## src/rtl/truth_table_sweeper_pkg.sv

```systemverilog
// Shared types and constants for the truth-table sweeper slice.
package tt_pkg;

    typedef enum logic [1:0] {
        IDLE   = 2'd0,
        DRIVE  = 2'd1,
        FINISH = 2'd2
    } state_t;

    localparam int unsigned CNT_W = 16;

    function automatic int unsigned tbl_width(input int unsigned n);
        return 32'd1 << n;
    endfunction

endpackage

```

## src/rtl/truth_table_sweeper_dwell_counter.sv

```systemverilog
// Dwell counter: synchronous clear-to-zero, count enable, terminal flag at DWELL-1.
module dwell_counter
    import tt_pkg::*;
#(
    parameter int unsigned DWELL = 20
) (
    input  logic clk,
    input  logic rst,
    input  logic clear,
    input  logic en,
    output logic term
);

    logic [CNT_W-1:0] cnt;

    always_ff @(posedge clk) begin
        if (rst || clear) begin
            cnt <= '0;
        end else if (en) begin
            cnt <= cnt + 1'b1;
        end
    end

    assign term = (cnt == CNT_W'(DWELL - 1));

endmodule

```

## src/rtl/truth_table_sweeper.sv

```systemverilog
// Sweeps all N_IN-bit input vectors through a CUT and captures its truth table.
// Optional expected-table checker enabled by defining TT_EXPECT_CHECK_EN.
module truth_table_sweeper
    import tt_pkg::*;
#(
    parameter int unsigned N_IN  = 3,
    parameter int unsigned DWELL = 20
) (
    input  logic                 clk,
    input  logic                 rst,
    input  logic                 start,
    input  logic                 y_in,
    output logic [N_IN-1:0]      vec_out,
    output logic                 busy,
    output logic                 sample_valid,
    output logic [N_IN-1:0]      sample_idx,
    output logic                 sample_y,
    output logic                 done,
    output logic [2**N_IN-1:0]   table_out
`ifdef TT_EXPECT_CHECK_EN
    ,
    input  logic [2**N_IN-1:0]   expected,
    output logic                 mismatch,
    output logic [N_IN:0]        mismatch_cnt
`endif
);

    localparam int unsigned TBL_W = tbl_width(N_IN);

    state_t state, state_nxt;
    logic   accept, capture;
    logic   cnt_clear, cnt_en, cnt_term;

    logic            cap_pend;
    logic [N_IN-1:0] cap_idx;
    logic            cap_y;

    dwell_counter #(.DWELL(DWELL)) u_dwell (
        .clk   (clk),
        .rst   (rst),
        .clear (cnt_clear),
        .en    (cnt_en),
        .term  (cnt_term)
    );

    always_ff @(posedge clk) begin
        if (rst) begin
            state <= IDLE;
        end else begin
            state <= state_nxt;
        end
    end

    always_comb begin
        state_nxt = state;
        accept    = 1'b0;
        capture   = 1'b0;
        cnt_clear = 1'b0;
        cnt_en    = 1'b0;
        case (state)
            IDLE: begin
                if (start) begin
                    accept    = 1'b1;
                    cnt_clear = 1'b1;
                    state_nxt = DRIVE;
                end
            end
            DRIVE: begin
                if (cnt_term) begin
                    capture   = 1'b1;
                    cnt_clear = 1'b1;
                    if (vec_out == '1) begin
                        state_nxt = FINISH;
                    end
                end else begin
                    cnt_en = 1'b1;
                end
            end
            FINISH:  state_nxt = IDLE;
            default: state_nxt = IDLE;
        endcase
    end

    // Captures go through a one-deep stage so the last sample pulse lines up with done.
    always_ff @(posedge clk) begin
        if (rst) begin
            vec_out      <= '0;
            busy         <= 1'b0;
            sample_valid <= 1'b0;
            sample_idx   <= '0;
            sample_y     <= 1'b0;
            done         <= 1'b0;
            table_out    <= '0;
            cap_pend     <= 1'b0;
            cap_idx      <= '0;
            cap_y        <= 1'b0;
        end else begin
            cap_pend     <= capture;
            sample_valid <= cap_pend;
            done         <= (state == FINISH);
            if (capture) begin
                cap_idx              <= vec_out;
                cap_y                <= y_in;
                table_out[vec_out]   <= y_in;
                if (vec_out != '1) begin
                    vec_out <= vec_out + 1'b1;
                end
            end
            if (cap_pend) begin
                sample_idx <= cap_idx;
                sample_y   <= cap_y;
            end
            if (accept) begin
                busy      <= 1'b1;
                vec_out   <= '0;
                table_out <= '0;
            end
            if (state == FINISH) begin
                busy <= 1'b0;
            end
        end
    end

`ifdef TT_EXPECT_CHECK_EN
    logic [TBL_W-1:0] exp_q;

    always_ff @(posedge clk) begin
        if (rst) begin
            exp_q        <= '0;
            mismatch     <= 1'b0;
            mismatch_cnt <= '0;
        end else if (accept) begin
            exp_q        <= expected;
            mismatch     <= 1'b0;
            mismatch_cnt <= '0;
        end else if (capture && (y_in != exp_q[vec_out])) begin
            mismatch     <= 1'b1;
            mismatch_cnt <= mismatch_cnt + 1'b1;
        end
    end
`else
    // Without the checker the sweep logic above is the whole design.
`endif

endmodule

```

## config.mk

```make
export PLATFORM = asap7
export DESIGN_NAME = truth_table_sweeper
export DESIGN_NICKNAME = d
export VERILOG_FILES = /design/src/rtl/truth_table_sweeper_pkg.sv /design/src/rtl/truth_table_sweeper_dwell_counter.sv /design/src/rtl/truth_table_sweeper.sv
export SDC_FILE = /design/constraint.sdc
export NUM_CORES = 1
export LEC_CHECK = 0
export BUFFER_PORTS_ARGS = -buffer_cell BUFx4_ASAP7_75t_R
export CORE_MARGIN = 1.5
export CORE_UTILIZATION = 58
export CORNER = TC
export DETAILED_ROUTE_END_ITERATION = 16
export PLACE_DENSITY = 0.83
export SLEW_MARGIN = 25
export SYNTH_ARGS = -nofsm -noshare
export SYNTH_HDL_FRONTEND = slang
export SYNTH_SLANG_ARGS = --single-unit
export TNS_END_PERCENT = 50
```

## constraint.sdc

```tcl
# times in ps, capacitances in fF
create_clock -name clk -period 320 [get_ports clk]
set_clock_uncertainty 5 [all_clocks]
set_input_delay 16 -clock clk [delete_from_list [all_inputs] [get_ports clk]]
set_output_delay 16 -clock clk [all_outputs]
set_load 1 [all_outputs]
```

==> metrics.log, run 1 <==
[metrics] final setup vio count: 0
[metrics] Final Hold Slack: roughly 2.3 ps
[metrics] clk root buf: BUFx2_ASAP7_75t_R
[metrics] highest clock rate: roughly 3300 MHz
[metrics] wire length of the first global-routing pass: between 700 and 800 um
[metrics] Critical Path Sink Type: register
[metrics] setup TNS: 0 ps
[metrics] total clock sinks: 41
[metrics] detailed-route via count: ~1.9k
[metrics] setup repair after global routing missed its margin: false
[metrics] combined area of all synthesized cells: between 20 and 30 um^2
[metrics] number of ports placed on the die boundary: 22
[metrics] Synth Register Bits: about 40
[metrics] Slowest-stage cell, CP: DFFHQNx1_ASAP7_75t_R
[metrics] dpl hpwl: ~320 um
[metrics] Clock Pin Slew Worst Setup and Hold Paths: between 30 and 40 ps
[metrics] Final Instance Count excl. Fillers: 280
[metrics] number of cells produced by synthesis: 201
[metrics] number of vias per cell: around 6.8
[metrics] kind of start point of the critical path: register
[metrics] leakage power figure: roughly 31 nW
[metrics] number of diodes added for antenna fixing: 0
[metrics] result of the run: finished clean
[metrics] number of nets produced by synthesis: roughly 210
[metrics] worst-margin pin slew: approximately 110 ps
[metrics] number of distinct library cell variants in the gate-level netlist after synthesis: 24
[metrics] vias in the first global route: 1673
[metrics] Data required, critical path: about 360 ps
[metrics] clock tree from TritonCTS: done
[metrics] start point of the worst hold path: rst
[metrics] terminating pin of the worst hold path: state[1]$_SDFFE_PP0P_
[metrics] final clock period utilization by the worst path: 0.948
[metrics] Worst Path Max Fanout: 7
[metrics] crit-path most repeated cell: OR4x1_ASAP7_75t_R
[metrics] Tot Pwr: 0.258 mW
[metrics] number of buffer cells added on primary ports: 21
[metrics] worst relative slew slack: 0.668
[metrics] number of cell rows: 24
[metrics] Crit Path Class: reg2reg
[metrics] number of buffers on the longest clock path: 2
[metrics] Syn Area/Cell: roughly 0.13 um^2
[metrics] most frequent standard cell in the layout excluding fill and tap cells: DFFHQNx1_ASAP7_75t_R
[metrics] initial core utilization: 0.611
[metrics] placed insts: between 200 and 300
[metrics] Max Slew Vio Count: 0
[metrics] number of levels the H-tree was split into: 2
[metrics] VDD IR-drop max: 2350 uV
[metrics] final wirelength: between 400 and 500 um
[metrics] startpoint of the lowest-slack register-to-register path: u_dwell.cnt[4]$_SDFFE_PP0P_
[metrics] width of the chip: approximately 9.8 um
[metrics] fin area: between 30 and 40 um^2
[metrics] TritonCTS buffer count: 5
[metrics] placed instance area: ~30 um^2
[metrics] MaxCap Viol Count: 0
[metrics] core area: ~44 um^2
[metrics] Arrival @ worst endpoint: ~340 ps
[metrics] layout cell share with drive strength beyond 1: 0.341
[metrics] NumNets Final: 235
[metrics] critical path cell sequence: OR5x1 > OR4x1 > OR4x1 > XOR2x2 > AND2x4
[metrics] total power per unit cell area: roughly 8300 mW/mm^2
[metrics] number of instances resized during post-cts repair: 0
[metrics] Reg2Reg Setup Slack: around 17 ps
[metrics] DR pass1 iterations: 3
[metrics] proportion of synthesized chip area in sequential cells: 0.448
[metrics] number of endpoints with negative hold slack in the final report: 0
[metrics] overall fraction of global-route tracks in use: 0.0579
[metrics] final critical delay including setup and external delays: 303 ps
[metrics] count of warnings emitted by yosys: 1
[metrics] number of routed nets with antenna violations: 0
[metrics] destination of the worst register-to-register timing path: u_dwell.cnt[15]$_SDFFE_PP0P_
[metrics] most used cells in the layout excluding fill and tap cells: DFFHQNx1_ASAP7_75t_R, INVx1_ASAP7_75t_R, BUFx4_ASAP7_75t_R
[metrics] number of buffers added to fix hold violations after cts: 3
[metrics] DRC Markers: 0
[metrics] worst stage delay on the critical path: 70 ps
[metrics] routed len/inst: 1.60 um
[metrics] maximum number of pins on one net before global-route repair: 16
[metrics] First DRT Iteration DRCs: 62
[metrics] clock insertion delay at the later pin of the skew report: about 55 ps
[metrics] class of the worst hold path: in2reg
[metrics] post-CTS setup repair buffer count: 0
[metrics] die area: 95.8 um^2
[metrics] routability congestion estimate from global placement: between 0.5 and 0.6
[metrics] hold path depth: 4
[metrics] Synth-to-Final Area Change: 16.9%
[metrics] R2R depth: 5
[metrics] Die Ht: around 9.8 um
[metrics] total global routing overflow: 0
[state kept, by name, summed over array words and instances (netlist names)]
name,count
busy,1
cap_idx,3
cap_pend,1
cap_y,1
done,1
sample_idx,3
sample_valid,1
sample_y,1
state,2
table_out,8
u_dwell.cnt,16
vec_out,3
[power by group]
part | internal (mW) | leakage (nW) | switching [mW] | total (mW)
Sequential | 0.151 | 8.98 | 0.000974 | 0.152
Combinational | 0.00539 | 20.9 | 0.00675 | 0.0122
Clock | 0.0450 | 1.02 | 0.0486 | 0.0936
Total | 0.202 | 30.9 | 0.0563 | 0.258
[metal layers]
metal / GRT usage / vias up / part of all wire / wire [um]
M1: - / 756 / - / -
M2: 0.126 / 1011 / 0.39 / 175
M3: 0.113 / 115 / 0.49 / 222
M4: 0.0250 / 16 / 0.087 / 39
M5: 0.0185 / 0 / 0.027 / 12
M6: 0 / 0 / 0 / 0
M7: 0 / - / 0 / 0
[worst max-delay path by stage]
| stage | from | endpoint | slack, ps | depth (start not counted) |
|---|---|---|---|---|
| final | u_dwell.cnt[4]$_SDFFE_PP0P_ | u_dwell.cnt[15]$_SDFFE_PP0P_ | 17 | 5 |
| after global routing | u_dwell.cnt[9]$_SDFFE_PP0P_ | u_dwell.cnt[4]$_SDFFE_PP0P_ | 9 | 5 |
| after CTS | u_dwell.cnt[4]$_SDFFE_PP0P_ | u_dwell.cnt[15]$_SDFFE_PP0P_ | 19 | 5 |
| after detailed placement | u_dwell.cnt[4]$_SDFFE_PP0P_ | u_dwell.cnt[15]$_SDFFE_PP0P_ | 22 | 5 |
| after global placement | u_dwell.cnt[4]$_SDFFE_PP0P_ | u_dwell.cnt[15]$_SDFFE_PP0P_ | 28 | 5 |
| after floorplan | u_dwell.cnt[3]$_SDFFE_PP0P_ | u_dwell.cnt[15]$_SDFFE_PP0P_ | 30 | 5 |
[cells in the mapped netlist (all sizes together)]
cell type  instances  area (um^2)
AND5               1        0.292
AO221              1        0.146
OR3               11        0.962
DFFHQN            41         12.0
NAND3              1        0.160
XOR2               7         1.12
OR2                2        0.175
AND3              16         1.41
AND4               8        0.816
OAI21              5        0.583
BUF               10        0.889
NAND2             14         1.22
AO21               4        0.350
AOI21              3        0.350
OR5                9         1.05
OA211             16         1.87
INV               31         1.36
OR4                7        0.714
AND2              11         1.02
NOR2               3        0.262
[through the flow]
step	utilization	setup slack (ps)
after floorplan	-	29.9
after global placement	0.689	27.6
after detailed placement	0.689	22.5
after CTS	0.714	18.6
after global routing	0.714	8.60
final	0.714	16.7
[kinds of logic (layout without fill, tap and decap cells)]
family          Yosys count  after routing  synth area share
flops                    41             41             0.448
compound gates           29             29             0.123
xor+xnor                  7              7            0.0420
buf+inv                  41             72            0.0841
simple gates             83             83             0.303
[layout make-up]
class | instances | area, um^2
inverter | 31 | 1.36
clock buffer | 8 | 0.846
timing repair buffer | 33 | 3.15
sequential | 41 | 12.0
fill | 230 | 12.5
multi-input combinational | 119 | 12.5
tap | 48 | 1.40
[worst max-delay path, delay by kind of cell (launching register included)]
kind / cells / cell delay, ps
XOR/XNOR: 1 / 37
flip-flops: 1 / 70
AND/OR/NAND/NOR: 4 / 180
Power figures use the tool's default switching activity.
==> run 2: changes to the inputs <==
--- a/config.mk
+++ b/config.mk
@@ -7,9 +7,9 @@
 export LEC_CHECK = 0
 export BUFFER_PORTS_ARGS = -buffer_cell BUFx4_ASAP7_75t_R
-export CORE_MARGIN = 1.5
 export CORE_UTILIZATION = 58
 export CORNER = TC
 export DETAILED_ROUTE_END_ITERATION = 16
 export PLACE_DENSITY = 0.83
+export REMOVE_ABC_BUFFERS = 1
 export SLEW_MARGIN = 25
 export SYNTH_ARGS = -nofsm -noshare
==> constraint.sdc (replaced) <==
# times in ps, capacitances in fF
create_clock -name clk -period 320 [get_ports clk]
set_clock_uncertainty 5 [all_clocks]
set_input_delay 64 -clock clk [delete_from_list [all_inputs] [get_ports clk]]
set_output_delay 64 -clock clk [all_outputs]
set_load 1 [all_outputs]
==> run 2 against run 1 <==
Setup slack got worse by 4.5 ps. Register-to-register slack lost 4 ps. Design area decreased by 0.56%. Sequential power barely moved. Clock-buffer cell count down 1. Critical path depth fell by 3. Global-route usage is 1.7 points higher. Critical path type is now reg2out. Critical endpoint is now vec_out[2]. Largest power group unchanged.
==> metrics.log, run 2 (synthesis results as in run 1) <==
[metrics] internal power of the cells: 0.183 mW (-9.5%)
[metrics] worst relative slew slack: 0.737 (+0.0696)
[metrics] result of the run: finished clean
[metrics] clk root buf: BUFx2_ASAP7_75t_R
[metrics] Final Instance Count excl. Fillers: 280 (unchanged)
[metrics] initial core utilization: 0.611 (unchanged)
[metrics] clock power share: 0.312 (-0.051)
[metrics] Critical Path Sink Type: primary output
[metrics] number of buffer cells added on primary ports: 21 (unchanged)
[metrics] routability congestion estimate from global placement: 0.503 (+0.56%)
[metrics] kind of start point of the critical path: register
[metrics] clock tree from TritonCTS: done
[metrics] routed len/inst: 1.61 um (+0.45%)
[metrics] biggest regs: u_dwell.cnt x16, table_out x8
[metrics] area of the multi-input gates: 12.5 um^2 (unchanged)
[metrics] VDD IR-drop max: 1980 uV (-16%)
[metrics] hold path depth: 2 (-2)
[metrics] number of vias per cell: 6.71 (-0.95%)
[metrics] DR pass1 iterations: 4 (+1)
[metrics] setup TNS: 0 ps (unchanged)
[metrics] dpl hpwl: 343 um (+8.6%)
[metrics] number of diodes added for antenna fixing: 0 (unchanged)
[metrics] NumNets Final: 235 (unchanged)
[metrics] area of all sequential standard cells: 12.0 um^2 (unchanged)
[metrics] Max Slew Vio Count: 0 (unchanged)
[metrics] Die Ht: 8.79 um (-10%)
[metrics] vias in the first global route: 1789 (+6.9%)
[metrics] worst-margin pin slew: 84.1 ps (-22.3 ps)
[metrics] final wirelength: 451 um (+0.45%)
[metrics] power share of the combinational group: 0.051 (+0.004)
[metrics] Most flops, register: u_dwell.cnt
[metrics] Routed M4 length: 29 um (-26%)
[metrics] wire length on M3: 240 um (+8.1%)
[metrics] number of levels the H-tree was split into: 2 (unchanged)
[metrics] layout cell share with drive strength beyond 1: 0.341 (unchanged)
[metrics] Data required, critical path: 251 ps (-108 ps)
[metrics] critical path cell sequence: INVx1 > BUFx4
[metrics] DRT M2 WL: 167 um (-4.6%)
[metrics] number of endpoints with negative hold slack in the final report: 0 (unchanged)
[metrics] Synth-to-Final Area Change: 16.2%
[metrics] Arrival @ worst endpoint: 239 ps (-104 ps)
[metrics] highest clock rate: 3250 MHz (-1.5%)
[metrics] width of the chip: 8.79 um (-10%)
[metrics] most used cells in the layout excluding fill and tap cells: DFFHQNx1_ASAP7_75t_R, INVx1_ASAP7_75t_R, BUFx4_ASAP7_75t_R
[metrics] total power per unit cell area: 7700 mW/mm^2 (-6.9%)
[metrics] Slowest-stage cell, CP: DFFHQNx1_ASAP7_75t_R
[metrics] die area: 77.2 um^2 (-19%)
[metrics] detailed-route via count: 1880 (-0.95%)
[metrics] Clock Pin Slew Worst Setup and Hold Paths: 37 ps (about the same)
[metrics] R2R depth: 5 (unchanged)
[metrics] number of ports placed on the die boundary: 22 (unchanged)
[metrics] switching part of the total: 0.236 (+0.0181)
[metrics] post-CTS setup repair buffer count: 0 (unchanged)
[metrics] MaxCap Viol Count: 0 (unchanged)
[metrics] wire length of the first global-routing pass: 759 um (+1.6%)
[metrics] TritonCTS buffer count: 5 (unchanged)
[metrics] final critical delay including setup and external delays: 308 ps (+4.54 ps)
[metrics] number of routed nets with antenna violations: 0 (unchanged)
[metrics] Crit Path Class: reg2out
[metrics] class of the worst hold path: in2reg
[metrics] power dissipated by switching net loads: 0.0564 mW (+0.26%)
[metrics] number of instances resized during post-cts repair: 0 (unchanged)
[metrics] core area: 43.7 um^2 (unchanged)
[metrics] First DRT Iteration DRCs: 34 (-45%)
[metrics] number of buffers added to fix hold violations after cts: 0 (-3)
[metrics] sequential power share: 0.637 (+0.047)
[metrics] overall fraction of global-route tracks in use: 0.0752 (+0.0173)
[metrics] Worst Path Max Fanout: 11 (+4)
[metrics] maximum number of pins on one net before global-route repair: 16 (unchanged)
[metrics] total clock sinks: 41 (unchanged)
[metrics] number of flip-flops in the largest register: 16 (unchanged)
[metrics] number of cell rows: 24 (unchanged)
[metrics] Final Hold Slack: 18.7 ps (+16.4 ps)
[metrics] share of the core filled with cells: 0.710 (-0.00400)
[metrics] total global routing overflow: 0 (unchanged)
[metrics] worst stage delay on the critical path: 92 ps (+23 ps)
[metrics] final clock period utilization by the worst path: 0.962 (+0.0142)
[metrics] filler instances: 227 (-1.3%)
[metrics] DRC Markers: 0 (unchanged)
[metrics] clock insertion delay at the later pin of the skew report: 54 ps (about the same)
[metrics] most frequent standard cell in the layout excluding fill and tap cells: DFFHQNx1_ASAP7_75t_R
[metrics] placed insts: 272 (+1.1%)
[metrics] setup repair after global routing missed its margin: false
[metrics] final setup vio count: 0 (unchanged)
[metrics] leakage power figure: 30.9 nW (-0.18%)
[metrics] number of buffers on the longest clock path: 2 (unchanged)
[run 2: layout make-up]
type | instances | share of cell area
multi-input cells | 119 | 0.403
flip-flops and latches | 41 | 0.385
repair buffers | 33 | 0.103
well taps | 48 | 0.0451
inverters | 31 | 0.0437
clock buffers | 7 | 0.0178
clock inverters | 1 | 0.00235
[run 2: power groups by stage]
stage	Clock [mW]	Sequential [mW]	Combinational, mW
4_1_cts	0.0744	0.152	0.0121
3_3_place_gp	0	0.159	0.0118
6_report	0.0747	0.152	0.0121
5_1_grt	0.0791	0.152	0.0127
2_1_floorplan	0	0.160	0.00742
3_5_place_dp	0	0.159	0.0121
[run 2: critical path, delay by kind of cell, from the launching register on]
family | cells | cell delay (ps)
buffers and inverters | 2 | 92
flip-flops | 1 | 92
[run 2: path summary, 6_finish.rpt]
check                              start                           end  slack [ps]
min                                  rst       sample_valid$_SDFF_PP0_          19
min reg2reg    table_out[3]$_SDFFE_PP0P_     table_out[3]$_SDFFE_PP0P_          62
max              vec_out[2]$_SDFFE_PP0P_                    vec_out[2]          12
max reg2reg  u_dwell.cnt[1]$_SDFFE_PP0P_  u_dwell.cnt[15]$_SDFFE_PP0P_          12
[run 2: stage by stage]
stage / power, mW / setup slack, ps / instance area, um^2
6_report: 0.239 / 12.1 / 31.0
5_1_grt: 0.244 / 4.11 / 31.0
4_1_cts: 0.239 / 13.3 / 31.0
3_5_place_dp: 0.171 / 20.7 / 30.4
3_3_place_gp: 0.171 / 24.7 / 30.4
2_1_floorplan: 0.167 / 27.1 / 25.8
[run 2: layer usage]
metal | part of all wire | GRT usage
M2 | 0.37 | 0.161
M3 | 0.53 | 0.161
M4 | 0.064 | 0.0204
M5 | 0.029 | 0.0196
M6 | 0 | 0
M7 | 0 | 0
==> run 3: changes to the inputs <==
- CORE_UTILIZATION: 58 -> 45
- PLACE_DENSITY: 0.83 -> 0.71
- clock period: 320 -> 250 ps (I/O delays scaled with it)
==> run 3 against run 2 <==
The run now ends with negative setup slack unresolved. Clock power up 33%. Combinational power rose by 56%. Die area up 22%. Register-to-register slack worse by 42 ps. Core utilization down 10 points. Setup slack worse by 42 ps. Critical endpoint is now u_dwell.cnt[15]$_SDFFE_PP0P_. Critical path depth rose by 3. Design area grew 13%. Sequential share of layout area shrank 4.5 points. Critical path type is now reg2reg. Routed wire length rose by 0.67%. Largest cell class unchanged.
==> metrics.log, run 3 (synthesis results as in run 1) <==
[metrics] result of the run: finished, violations left
[metrics] violated checks: negative setup slack
[metrics] final clock period utilization by the worst path: 1.12
[metrics] overall fraction of global-route tracks in use: 0.0601 (-0.0151)
[metrics] wire length of the first global-routing pass: 754 um (-0.66%)
[metrics] start point of the worst hold path: rst
[metrics] Clock Pin Slew Worst Setup and Hold Paths: 38 ps (about the same)
[metrics] number of buffers on the longest clock path: 2 (unchanged)
[metrics] number of flip-flops in the largest register: 16 (unchanged)
[metrics] clk root buf: BUFx2_ASAP7_75t_R
[metrics] most frequent standard cell in the layout excluding fill and tap cells: DFFHQNx1_ASAP7_75t_R
[metrics] most used cells in the layout excluding fill and tap cells: DFFHQNx1_ASAP7_75t_R, BUFx3_ASAP7_75t_R, INVx1_ASAP7_75t_R
[metrics] maximum number of pins on one net before global-route repair: 16 (unchanged)
[metrics] hold path depth: 2 (unchanged)
[metrics] vias in the first global route: 1747 (-2.3%)
[metrics] number of diodes added for antenna fixing: 0 (unchanged)
[metrics] initial core utilization: 0.461 (-0.150)
[metrics] number of levels the H-tree was split into: 2 (unchanged)
[metrics] Critical Path Sink Type: register
[metrics] leakage power figure: 39.8 nW (+29%)
[metrics] setup repair after global routing missed its margin: true
[metrics] Arrival @ worst endpoint: 322 ps (+83 ps)
[metrics] core area: 58.0 um^2 (+33%)
[metrics] WP buf/inv: 0 (-2)
[metrics] layout cell share with drive strength beyond 1: 0.437 (+0.0967)
[metrics] MaxCap Viol Count: 0 (unchanged)
[metrics] worst stage delay on the critical path: 59 ps (-33 ps)
[metrics] TritonCTS buffer count: 5 (unchanged)
[metrics] First DRT Iteration DRCs: 49 (+44%)
[metrics] number of endpoints with negative hold slack in the final report: 0 (unchanged)
[metrics] NumNets Final: 267 (+14%)
[metrics] Data required, critical path: 293 ps (+42 ps)
[metrics] kind of start point of the critical path: register
[metrics] Worst Path Max Fanout: 7 (-4)
[metrics] share of the core filled with cells: 0.607 (-0.103)
[metrics] cell class contributing the biggest share of worst-path delay: simple AND/OR/NAND/NOR gates
[metrics] total clock sinks: 41 (unchanged)
[metrics] Slowest-stage cell, CP: DFFHQNx1_ASAP7_75t_R
[metrics] number of routed nets with antenna violations: 0 (unchanged)
[metrics] total power per unit cell area: 8910 mW/mm^2 (+16%)
[metrics] die area: 94.2 um^2 (+22%)
[metrics] startpoint of the lowest-slack register-to-register path: u_dwell.cnt[4]$_SDFFE_PP0P_
[metrics] total global routing overflow: 0 (unchanged)
[metrics] highest clock rate: ~3600 MHz
[metrics] Reg2Reg Setup Slack: -29 ps (-42 ps)
[metrics] worst relative slew slack: 0.750 (+0.0126)
[metrics] crit-path most repeated cell: OR4x1_ASAP7_75t_R
[metrics] Crit Path Class: reg2reg
[metrics] R2R depth: 5 (unchanged)
[metrics] clock insertion delay at the later pin of the skew report: 54 ps (about the same)
[metrics] placed instance area: 32.8 um^2 (+7.9%)
[metrics] area of all sequential standard cells: 12.0 um^2 (unchanged)
[metrics] final critical delay including setup and external delays: about 280 ps
[metrics] final wirelength: 454 um (+0.67%)
[metrics] destination of the worst register-to-register timing path: u_dwell.cnt[15]$_SDFFE_PP0P_
[metrics] area of the multi-input gates: 13.2 um^2 (+5.1%)
[metrics] number of ports placed on the die boundary: 22 (unchanged)
[metrics] routability congestion estimate from global placement: 0.525 (+4.3%)
[metrics] width of the chip: 9.70 um (+10%)
[metrics] Die Ht: 9.70 um (+10%)
[metrics] filler instances: 293 (+29%)
[metrics] dpl hpwl: 319 um (-7.0%)
[metrics] clock tree from TritonCTS: done
[metrics] DR pass1 iterations: 4 (unchanged)
[metrics] biggest regs: u_dwell.cnt x16, table_out x8
[metrics] final setup vio count: 24 (+24)
[metrics] Max Slew Vio Count: 0 (unchanged)
[metrics] worst setup margin: -29.4 ps (-41.5 ps)
[metrics] fin area: 35.2 um^2 (+13%)
[metrics] DRC Markers: 0 (unchanged)
[metrics] worst-margin pin slew: 80.1 ps (-4.04 ps)
[metrics] Most flops, register: u_dwell.cnt
[metrics] Synth-to-Final Area Change: 31.7%
[metrics] VDD IR-drop max: 2250 uV (+13%)
[metrics] detailed-route via count: 1937 (+3.0%)
[metrics] number of cell rows: 28 (+17%)
[metrics] number of buffer cells added on primary ports: 21 (unchanged)
[metrics] number of vias per cell: 6.07 (-9.6%)
[metrics] critical path cell sequence: OR5x1 > OR4x1 > OR4x1 > XOR2x2 > AND2x4
[metrics] terminating pin of the worst hold path: sample_valid$_SDFF_PP0_
[metrics] routed len/inst: 1.42 um (-12%)
[metrics] class of the worst hold path: in2reg
==> run 3: routing by layer <==
layer,global-route usage,wire length [um]
M7,0,0
M6,0,0
M5,0.0176,15
M4,0.0202,25
M3,0.120,219
M2,0.134,194
==> run 3: worst register-to-register path, stage delays in order (launching register included) <==
cell and delay, ps:
DFFHQNx1_ASAP7_75t_R 59, OR5x1_ASAP7_75t_R 54, OR4x1_ASAP7_75t_R 53, OR4x1_ASAP7_75t_R 47
XOR2x2_ASAP7_75t_R 38, AND2x4_ASAP7_75t_R 18
==> run 3: repair_timing <==
action	CTS	global route
hold buffers	0	0
gates resized for setup	6	10
setup buffers	5	2
cloned	1	0
pin swaps	34	10
endpoints found under the hold margin	0	0
setup endpoints to repair	31	33
==> run 3: final cells by class <==
class / count / share of cell area
clock buffers: 6 / 0.0162
clock inverters: 1 / 0.00207
inverters: 31 / 0.0386
multi-input cells: 120 / 0.374
flip-flops and latches: 41 / 0.340
well taps: 56 / 0.0464
repair buffers: 64 / 0.183
==> run 3: report_power, final <==
group / total [mW] / switching, mW / internal, mW
Clock: 0.0995 / 0.0607 / 0.0389
Combinational: 0.0189 / 0.00998 / 0.00893
Sequential: 0.195 / 0.000961 / 0.194
==> run 3: how the worst max path moves through the flow <==
stage                           startpoint                           end  slack (ps)  depth (start not counted)
4_1_cts        u_dwell.cnt[3]$_SDFFE_PP0P_  u_dwell.cnt[15]$_SDFFE_PP0P_         -29                          5
3_5_place_dp   u_dwell.cnt[4]$_SDFFE_PP0P_  u_dwell.cnt[15]$_SDFFE_PP0P_         -34                          5
5_1_grt        u_dwell.cnt[3]$_SDFFE_PP0P_  u_dwell.cnt[15]$_SDFFE_PP0P_         -36                          5
2_1_floorplan  u_dwell.cnt[8]$_SDFFE_PP0P_  u_dwell.cnt[10]$_SDFFE_PP0P_         -43                          5
6_report       u_dwell.cnt[4]$_SDFFE_PP0P_  u_dwell.cnt[15]$_SDFFE_PP0P_         -29                          5
3_3_place_gp   u_dwell.cnt[4]$_SDFFE_PP0P_  u_dwell.cnt[15]$_SDFFE_PP0P_         -32                          5
==> run 3: stage by stage <==
| step | hold slack [ps] | setup WS (ps) | std cells | power [mW] | TNS [ps] |
|---|---|---|---|---|---|
| 4_1_cts | 5.47 | -29.3 | 317 | 0.315 | -261 |
| 3_3_place_gp | 60.1 | -31.7 | 304 | 0.221 | -357 |
| 6_report | 7.27 | -29.4 | 319 | 0.313 | -299 |
| 3_5_place_dp | 60.7 | -33.7 | 304 | 0.221 | -387 |
| 2_1_floorplan | 40.5 | -42.9 | 191 | 0.214 | -983 |
| 5_1_grt | 4.26 | -36.2 | 319 | 0.322 | -450 |
